[src/rtl/rv32im_csr_pkg.sv]
// Purpose : shared constants and types for the machine-mode CSR trap/MRET sequencer.
// Latency : n/a (package only).
// Backpr. : n/a.
// Contents: CSR addresses, funct3 codes, mstatus bit positions, mtvec modes,
//           FSM state encoding, CSR address legality helper.
package rv32im_csr_pkg;

   // Machine-mode CSR addresses served by the register file
   localparam logic [11:0] CSR_MSTATUS   = 12'h300;
   localparam logic [11:0] CSR_MISA      = 12'h301;
   localparam logic [11:0] CSR_MIE       = 12'h304;
   localparam logic [11:0] CSR_MTVEC     = 12'h305;
   localparam logic [11:0] CSR_MSCRATCH  = 12'h340;
   localparam logic [11:0] CSR_MEPC      = 12'h341;
   localparam logic [11:0] CSR_MCAUSE    = 12'h342;
   localparam logic [11:0] CSR_MTVAL     = 12'h343;
   localparam logic [11:0] CSR_MIP       = 12'h344;
   localparam logic [11:0] CSR_MVENDORID = 12'hF11;
   localparam logic [11:0] CSR_MARCHID   = 12'hF12;
   localparam logic [11:0] CSR_MIMPID    = 12'hF13;
   localparam logic [11:0] CSR_MHARTID   = 12'hF14;

   // funct3 encodings of the Zicsr instructions
   localparam logic [2:0] F3_RW  = 3'b001;
   localparam logic [2:0] F3_RS  = 3'b010;
   localparam logic [2:0] F3_RC  = 3'b011;
   localparam logic [2:0] F3_RWI = 3'b101;
   localparam logic [2:0] F3_RSI = 3'b110;
   localparam logic [2:0] F3_RCI = 3'b111;

   // mstatus bit positions
   localparam int MSTATUS_MIE    = 3;
   localparam int MSTATUS_MPIE   = 7;
   localparam int MSTATUS_MPP_LO = 11;
   localparam int MSTATUS_MPP_HI = 12;

   // mtvec.MODE values
   localparam logic [1:0] MTVEC_DIRECT   = 2'b00;
   localparam logic [1:0] MTVEC_VECTORED = 2'b01;

   typedef enum logic [3:0] {
      ST_IDLE     = 4'd0,
      ST_CSR_ACC  = 4'd1,
      ST_CSR_DONE = 4'd2,
      ST_T_EPC    = 4'd3,
      ST_T_CAUSE  = 4'd4,
      ST_T_TVAL   = 4'd5,
      ST_T_STAT   = 4'd6,
      ST_T_VEC    = 4'd7,
      ST_REDIR    = 4'd8,
      ST_M_STAT   = 4'd9,
      ST_M_EPC    = 4'd10
   } state_e;

   // True for addresses that exist in the register file
   function automatic logic csr_addr_legal(input logic [11:0] a);
      return a inside {CSR_MSTATUS, CSR_MISA, CSR_MIE, CSR_MTVEC,
                       [CSR_MSCRATCH:CSR_MIP], [CSR_MVENDORID:CSR_MHARTID]};
   endfunction

endpackage

[src/rtl/rv32im_csr_alu.sv]
// Purpose : computes the new CSR value and write enable for a Zicsr instruction.
// Latency : combinational.
// Backpr. : none.
// Ports   : i_op funct3, i_old current CSR value, i_operand rs1/uimm, i_wsup rs1/uimm index is zero;
//           o_wval new value, o_we write wanted, o_op_valid funct3 is a CSR op.
module rv32im_csr_alu
   import rv32im_csr_pkg::*;
#(
   parameter int XLEN = 32
) (
   input  logic [2:0]      i_op,
   input  logic [XLEN-1:0] i_old,
   input  logic [XLEN-1:0] i_operand,
   input  logic            i_wsup,
   output logic [XLEN-1:0] o_wval,
   output logic            o_we,
   output logic            o_op_valid
);

   // Immediate forms behave identically: the operand is already zero-extended uimm.
   always_comb begin
      o_wval     = i_old;
      o_we       = 1'b0;
      o_op_valid = 1'b1;
      case (i_op)
         F3_RW, F3_RWI: begin
            o_wval = i_operand;
            o_we   = 1'b1;
         end
         F3_RS, F3_RSI: begin
            o_wval = i_old | i_operand;
            o_we   = ~i_wsup;
         end
         F3_RC, F3_RCI: begin
            o_wval = i_old & ~i_operand;
            o_we   = ~i_wsup;
         end
         default: o_op_valid = 1'b0;
      endcase
   end

endmodule

[src/rtl/rv32im_csr_trap_ctrl.sv]
// Purpose : arbitrates the single CSR regfile port between CSR instructions and trap/MRET sequences.
// Latency : CSR done at accept+2; trap redirect at accept+6; MRET redirect at accept+3.
// Backpr. : ready only in IDLE (trap > mret > csr); nothing is queued while busy.
// Ports   : csr_* instruction request/response, trap_* / mret_* sequence requests,
//           redirect_* fetch redirect, busy_o, rf_* regfile port (combinational read).
module rv32im_csr_trap_ctrl
   import rv32im_csr_pkg::*;
#(
   parameter int              XLEN      = 32,
   parameter int              CSR_AW    = 12,
   parameter logic [XLEN-1:0] RESET_VEC = 32'h0000_0000
) (
   input  logic              clk_i,
   input  logic              rst_i,
   input  logic              csr_valid_i,
   output logic              csr_ready_o,
   input  logic [2:0]        csr_op_i,
   input  logic [CSR_AW-1:0] csr_addr_i,
   input  logic [XLEN-1:0]   csr_operand_i,
   input  logic              csr_wsup_i,
   output logic              csr_done_o,
   output logic [XLEN-1:0]   csr_rdata_o,
   output logic              csr_illegal_o,
   input  logic              trap_valid_i,
   output logic              trap_ready_o,
   input  logic [XLEN-1:0]   trap_cause_i,
   input  logic [XLEN-1:0]   trap_epc_i,
   input  logic [XLEN-1:0]   trap_tval_i,
   input  logic              mret_valid_i,
   output logic              mret_ready_o,
   output logic              redirect_valid_o,
   output logic [XLEN-1:0]   redirect_pc_o,
   output logic              busy_o,
   output logic [CSR_AW-1:0] rf_addr_o,
   output logic              rf_re_o,
   output logic              rf_we_o,
   output logic [XLEN-1:0]   rf_wdata_o,
   input  logic [XLEN-1:0]   rf_rdata_i
);

   state_e            r_state;
   state_e            w_state_nxt;

   logic [2:0]        r_op;
   logic [CSR_AW-1:0] r_addr;
   logic [XLEN-1:0]   r_operand;
   logic              r_wsup;
   logic [XLEN-1:0]   r_cause;
   logic [XLEN-1:0]   r_epc;
   logic [XLEN-1:0]   r_tval;
   logic [XLEN-1:0]   r_csr_rdata;
   logic              r_illegal;
   logic [XLEN-1:0]   r_redir_pc;

   logic              w_idle;
   logic [XLEN-1:0]   w_alu_wval;
   logic              w_alu_we;
   logic              w_alu_op_valid;
   logic              w_illegal;
   logic [XLEN-1:0]   w_mstatus_trap;
   logic [XLEN-1:0]   w_mstatus_mret;
   logic [XLEN-1:0]   w_vec_base;
   logic [XLEN-1:0]   w_vec_target;
   logic              w_rf_we;
   logic [XLEN-1:0]   w_rf_wdata;

   // A request accepted on a reset edge would be silently lost, so readiness is
   // withheld while reset is asserted.
   assign w_idle       = (r_state == ST_IDLE) & ~rst_i;
   assign trap_ready_o = w_idle & trap_valid_i;
   assign mret_ready_o = w_idle & ~trap_valid_i & mret_valid_i;
   assign csr_ready_o  = w_idle & ~trap_valid_i & ~mret_valid_i & csr_valid_i;

   assign busy_o           = (r_state != ST_IDLE);
   assign csr_done_o       = (r_state == ST_CSR_DONE);
   assign csr_illegal_o    = (r_state == ST_CSR_DONE) & r_illegal;
   assign csr_rdata_o      = r_csr_rdata;
   assign redirect_valid_o = (r_state == ST_REDIR);
   assign redirect_pc_o    = r_redir_pc;

   rv32im_csr_alu #(.XLEN(XLEN)) u_alu (
      .i_op       (r_op),
      .i_old      (rf_rdata_i),
      .i_operand  (r_operand),
      .i_wsup     (r_wsup),
      .o_wval     (w_alu_wval),
      .o_we       (w_alu_we),
      .o_op_valid (w_alu_op_valid)
   );

   // Read-only space (addr[11:10]==11) is only illegal when a write would actually occur,
   // so CSRRS/CSRRC with x0 can still read the ID registers.
   assign w_illegal = ~csr_addr_legal(r_addr) | ~w_alu_op_valid
                    | ((r_addr[CSR_AW-1 -: 2] == 2'b11) & w_alu_we);

   // mstatus updates for trap entry and MRET, applied to the value read this cycle
   always_comb begin
      w_mstatus_trap                                = rf_rdata_i;
      w_mstatus_trap[MSTATUS_MPIE]                  = rf_rdata_i[MSTATUS_MIE];
      w_mstatus_trap[MSTATUS_MIE]                   = 1'b0;
      w_mstatus_trap[MSTATUS_MPP_HI:MSTATUS_MPP_LO] = 2'b11;

      w_mstatus_mret                                = rf_rdata_i;
      w_mstatus_mret[MSTATUS_MIE]                   = rf_rdata_i[MSTATUS_MPIE];
      w_mstatus_mret[MSTATUS_MPIE]                  = 1'b1;
      w_mstatus_mret[MSTATUS_MPP_HI:MSTATUS_MPP_LO] = 2'b11;
   end

   // Trap target from mtvec; only interrupts are vectored, exceptions go to base.
   always_comb begin
      w_vec_base = {rf_rdata_i[XLEN-1:2], 2'b00};
      if (rf_rdata_i == '0) begin
         w_vec_target = RESET_VEC;
      end else if ((rf_rdata_i[1:0] == MTVEC_VECTORED) && r_cause[XLEN-1]) begin
         w_vec_target = w_vec_base + XLEN'({r_cause[XLEN-2:0], 2'b00});
      end else begin
         w_vec_target = w_vec_base;
      end
   end

   always_ff @(posedge clk_i) begin
      if (rst_i) begin
         r_state <= ST_IDLE;
      end else begin
         r_state <= w_state_nxt;
      end
   end

   always_comb begin
      w_state_nxt = r_state;
      rf_addr_o   = '0;
      rf_re_o     = 1'b0;
      w_rf_we     = 1'b0;
      w_rf_wdata  = '0;
      case (r_state)
         ST_IDLE: begin
            if (trap_ready_o) begin
               w_state_nxt = ST_T_EPC;
            end else if (mret_ready_o) begin
               w_state_nxt = ST_M_STAT;
            end else if (csr_ready_o) begin
               w_state_nxt = ST_CSR_ACC;
            end
         end
         ST_CSR_ACC: begin
            rf_addr_o   = r_addr;
            rf_re_o     = 1'b1;
            w_rf_we     = ~w_illegal & w_alu_we;
            w_rf_wdata  = w_alu_wval;
            w_state_nxt = ST_CSR_DONE;
         end
         ST_CSR_DONE: w_state_nxt = ST_IDLE;
         ST_T_EPC: begin
            rf_addr_o   = CSR_AW'(CSR_MEPC);
            w_rf_we     = 1'b1;
            w_rf_wdata  = r_epc & ~XLEN'(3);
            w_state_nxt = ST_T_CAUSE;
         end
         ST_T_CAUSE: begin
            rf_addr_o   = CSR_AW'(CSR_MCAUSE);
            w_rf_we     = 1'b1;
            w_rf_wdata  = r_cause;
            w_state_nxt = ST_T_TVAL;
         end
         ST_T_TVAL: begin
            rf_addr_o   = CSR_AW'(CSR_MTVAL);
            w_rf_we     = 1'b1;
            w_rf_wdata  = r_tval;
            w_state_nxt = ST_T_STAT;
         end
         ST_T_STAT: begin
            rf_addr_o   = CSR_AW'(CSR_MSTATUS);
            rf_re_o     = 1'b1;
            w_rf_we     = 1'b1;
            w_rf_wdata  = w_mstatus_trap;
            w_state_nxt = ST_T_VEC;
         end
         ST_T_VEC: begin
            rf_addr_o   = CSR_AW'(CSR_MTVEC);
            rf_re_o     = 1'b1;
            w_state_nxt = ST_REDIR;
         end
         ST_REDIR: w_state_nxt = ST_IDLE;
         ST_M_STAT: begin
            rf_addr_o   = CSR_AW'(CSR_MSTATUS);
            rf_re_o     = 1'b1;
            w_rf_we     = 1'b1;
            w_rf_wdata  = w_mstatus_mret;
            w_state_nxt = ST_M_EPC;
         end
         ST_M_EPC: begin
            rf_addr_o   = CSR_AW'(CSR_MEPC);
            rf_re_o     = 1'b1;
            w_state_nxt = ST_REDIR;
         end
         default: w_state_nxt = ST_IDLE;
      endcase
   end

   // The write that would coincide with a reset edge is dropped so an abandoned
   // sequence never commits its current step.
   assign rf_we_o    = w_rf_we & ~rst_i;
   assign rf_wdata_o = rf_we_o ? w_rf_wdata : '0;

   always_ff @(posedge clk_i) begin
      if (rst_i) begin
         r_op        <= '0;
         r_addr      <= '0;
         r_operand   <= '0;
         r_wsup      <= 1'b0;
         r_cause     <= '0;
         r_epc       <= '0;
         r_tval      <= '0;
         r_csr_rdata <= '0;
         r_illegal   <= 1'b0;
         r_redir_pc  <= '0;
      end else begin
         if (trap_ready_o) begin
            r_cause <= trap_cause_i;
            r_epc   <= trap_epc_i;
            r_tval  <= trap_tval_i;
         end
         if (csr_ready_o) begin
            r_op      <= csr_op_i;
            r_addr    <= csr_addr_i;
            r_operand <= csr_operand_i;
            r_wsup    <= csr_wsup_i;
         end
         case (r_state)
            ST_CSR_ACC: begin
               r_csr_rdata <= w_illegal ? '0 : rf_rdata_i;
               r_illegal   <= w_illegal;
            end
            ST_T_VEC: r_redir_pc <= w_vec_target;
            ST_M_EPC: r_redir_pc <= rf_rdata_i;
            default: ;
         endcase
      end
   end

endmodule

[config.mk]
export PLATFORM = asap7
export DESIGN_NAME = rv32im_csr_trap_ctrl
export DESIGN_NICKNAME = d
export VERILOG_FILES = /design/src/rtl/rv32im_csr_pkg.sv /design/src/rtl/rv32im_csr_alu.sv /design/src/rtl/rv32im_csr_trap_ctrl.sv
export SDC_FILE = /design/constraint.sdc
export NUM_CORES = 1
export LEC_CHECK = 0
export ABC_AREA = 1
export BUFFER_PORTS_ARGS = -buffer_cell BUFx2_ASAP7_75t_R
export CAP_MARGIN = 20
export CORE_ASPECT_RATIO = 0.7
export CORE_MARGIN = 0.5
export CORE_UTILIZATION = 25
export CORNER = BC
export CTS_BUF_LIST = BUFx16f_ASAP7_75t_R
export DETAILED_ROUTE_END_ITERATION = 10
export PLACE_DENSITY = 0.51
export SYNTH_ARGS = -nofsm -noshare
export SYNTH_HDL_FRONTEND = slang
export SYNTH_SLANG_ARGS = --single-unit
[constraint.sdc]
# times in ps, capacitances in fF
create_clock -name clk_i -period 580 [get_ports clk_i]
set_input_delay 0 -clock clk_i [delete_from_list [all_inputs] [get_ports clk_i]]
set_output_delay 0 -clock clk_i [all_outputs]
set_load 0.5 [all_outputs]
==> flow_metrics.tcl <==
set metrics [dict create \
    drc 0 \
    place_hpwl_um 5200 \
    dieArea_um2 887 \
    clock_latency_ps 57 \
    antennaDiodeCount 0 \
    drt-wirelength-per-cell_um 2.64 \
    startpoint_type "flop" \
    synthCells 1761 \
    cts-root-buf "BUFx16f" \
    syn_to_final_growth_pct 34.2 \
    leakage_nw 177 \
    ys_dominant_reg_cell "DFFHQNx1" \
    synthArstFlopShare_pct 0 \
    io_pins 298 \
    m3_length_um 3320 \
    gp_congestion 0.581 \
    arrival_ps 455 \
    core_um2 815 \
    skew_ps 6.17 \
    vias 20089 \
    syn-cell-area_um2 207 \
    hold_ws_ps 0.526 \
    initial_core_util_pct 25.4 \
    final_antenna_net_count 0 \
    wirelength_um 7420 \
    h-tree-depth 1 \
    tightest_slew_ps 220 \
    yosysSeqAreaShare_pct 29.6 \
    synth.ff_latch_count 210 \
    wl_m2_um 3130 \
    critPathMaxFanout 34 \
    nets 2769 \
    place_ws_ps 193 \
    cts-buffers-inserted 14 \
    die_h_um 25.1 \
    port_buffers 294 \
    final_cell_mix "926 x BUFx2, 275 x INVx1, 210 x DFFHQNx1" \
    cp_slowest_cell "NAND2x1" \
    cp_common_cell "NAND2x1" \
    drtPass1Iterations 4 \
    max_slew_margin_pct 31.2 \
    syn_avg_cell_area_um2 0.117 \
    yosysWarningCount 1 \
    final_common_cell "BUFx2" \
    setup-violations-final 0 \
    path_clk_slew_ps 15 \
    cts_tree "built" \
    fin_crit_sh_pct 78.5 \
    dr_wl_m4_um 803 \
    dpl.cell_count 2160 \
    cts.sinks 210 \
    postLayoutSetupSlackWorst_ps 125 \
    finalMaxSlewViolations 0 \
    grt-ovfl-total 0 \
    ctsResizeCount 0 \
    cp_slowest_stage_delay_ps 63 \
    drive_above_1_share_pct 47.2 \
    grt_setup_unrepaired "no" \
    p_per_area_nw_per_um2 7290 \
    crit_type "reg2out" \
    grt_pass1_wl_um 10200 \
    finalSetupTns_ps 0 \
    viasPerCell 7.13 \
    grt_max_degree 77 \
    cp-end-kind "output port" \
    crit_chain "INVx1 > NAND2x1 > NAND2x1 > NOR2x1 > AO21x1 > AND2x2 > AOI21x1 > BUFx3 > NOR3x1 > BUFx2" \
    finalHoldViolCount 0 \
    die_w_um 35.4 \
    ys_types 37 \
    drt-initial-drc-count 338 \
    finalNonFillerCells 2816 \
    grt_usage_pct 9.43 \
    p_total_w 0.00202 \
    cap_violations 0 \
    hold_path_class "in2reg" \
    status "finished, final reports clean" \
    required_ps 580 \
    ir_worst_vdd_v 0.00235 \
    synth_nets 1943 \
    grt_pass1_vias 17185 \
    fmax_mhz 2200 \
    max-clock-path-buffers 3 \
    fp-row-count 88 \
    period_minus_slack_ps 455 \
]
## power by group
group | leakage, nW | internal, W | switching [W] | total (W)
combinational | 137 | 0.000347 | 0.000483 | 0.000830
clock | 6.04 | 0.000275 | 0.000233 | 0.000509
sequential | 34.4 | 0.000652 | 0.0000324 | 0.000684
total | 177 | 0.00127 | 0.000749 | 0.00202
## path summary, 6_finish.rpt
| path | start | end | slack (ps) | depth (start not counted) |
|---|---|---|---|---|
| worst min-delay path | rf_rdata_i[20] | redirect_pc_o[20] | 0.5 | 5 |
| worst min register to register | r_illegal | r_illegal | 42 | 1 |
| worst max-delay path | r_op[0] | rf_wdata_o[8] | 125 | 10 |
| worst max register to register | r_state[1] | r_state[0] | 174 | 8 |
## registers in the layout, summed over array words and instances (netlist names)
register,flops
csr_rdata_o,32
r_cause,32
r_operand,32
r_tval,32
redirect_pc_o,32
r_epc,30
r_addr,12
r_state,4
r_op,2
r_illegal,1
r_wsup,1
## critical path, delay by kind of cell, from the launching register on
kind / cells / cell delay [ps]
simple gates: 5 / 181
buf+inv: 3 / 91
compound gates: 2 / 52
flops: 1 / 40
## cell type report
| type | instances | area (um2) |
|---|---|---|
| clock buffer | 17 | 5.45 |
| clock inverter | 7 | 1.04 |
| fill | 4047 | 537 |
| inverter | 286 | 12.7 |
| multi-input combinational | 1136 | 122 |
| sequential | 210 | 61.2 |
| tap | 221 | 6.44 |
| timing repair buffer | 939 | 69.0 |
## synthesized netlist by cell type (21+ instances only)
library cell | number | share of area [%]
AND3x1 | 108 | 4.6
AOI211x1 | 29 | 2.5
NOR2x1 | 123 | 5.2
NOR2x2 | 21 | 1.5
DFFHQNx1 | 210 | 30
NAND2x1 | 129 | 5.5
NOR3x1 | 34 | 2.6
AO21x1 | 173 | 7.3
AO32x1 | 65 | 3.7
AO22x1 | 28 | 1.8
AOI21x1 | 114 | 6.4
AND2x2 | 47 | 2.0
INVx1 | 275 | 5.8
BUFx2 | 100 | 3.5
OA21x2 | 112 | 5.5
XOR2x2 | 34 | 2.6
OAI21x1 | 53 | 3.0
## stage by stage
| stage | instance area [um2] | util (%) |
|---|---|---|
| after floorplan | 207 | - |
| after global placement | 225 | 27.6 |
| after global routing | 278 | 34.1 |
| final | 278 | 34.1 |
| after CTS | 264 | 32.4 |
| after detailed placement | 225 | 27.6 |
## layer usage
layer / track usage [%] / vias up / part of all wire (%)
M1: - / 7488 / -
M2: 24.0 / 10956 / 42
M3: 17.5 / 1435 / 45
M4: 2.79 / 210 / 11
M5: 1.63 / 0 / 2.2
M6: 0 / 0 / 0
M7: 0 / - / 0
## logic make-up (layout without fill, tap and decap cells)
| family | Yosys count | after routing | share of synthesized area, % |
|---|---|---|---|
| compound gates | 587 | 587 | 31.0 |
| fa+ha+maj | 1 | 1 | 0.0987 |
| buf+inv | 415 | 1249 | 11.6 |
| simple gates | 503 | 503 | 24.2 |
| xor+xnor | 45 | 45 | 3.49 |
| flops | 210 | 210 | 29.6 |
## repair_timing
action                    in CTS  in global routing
hold buffers                 440                192
setup buffers                  0                  0
hold endpoints to repair     207                169
No activity file was read; power rests on OpenSTA's default activity.
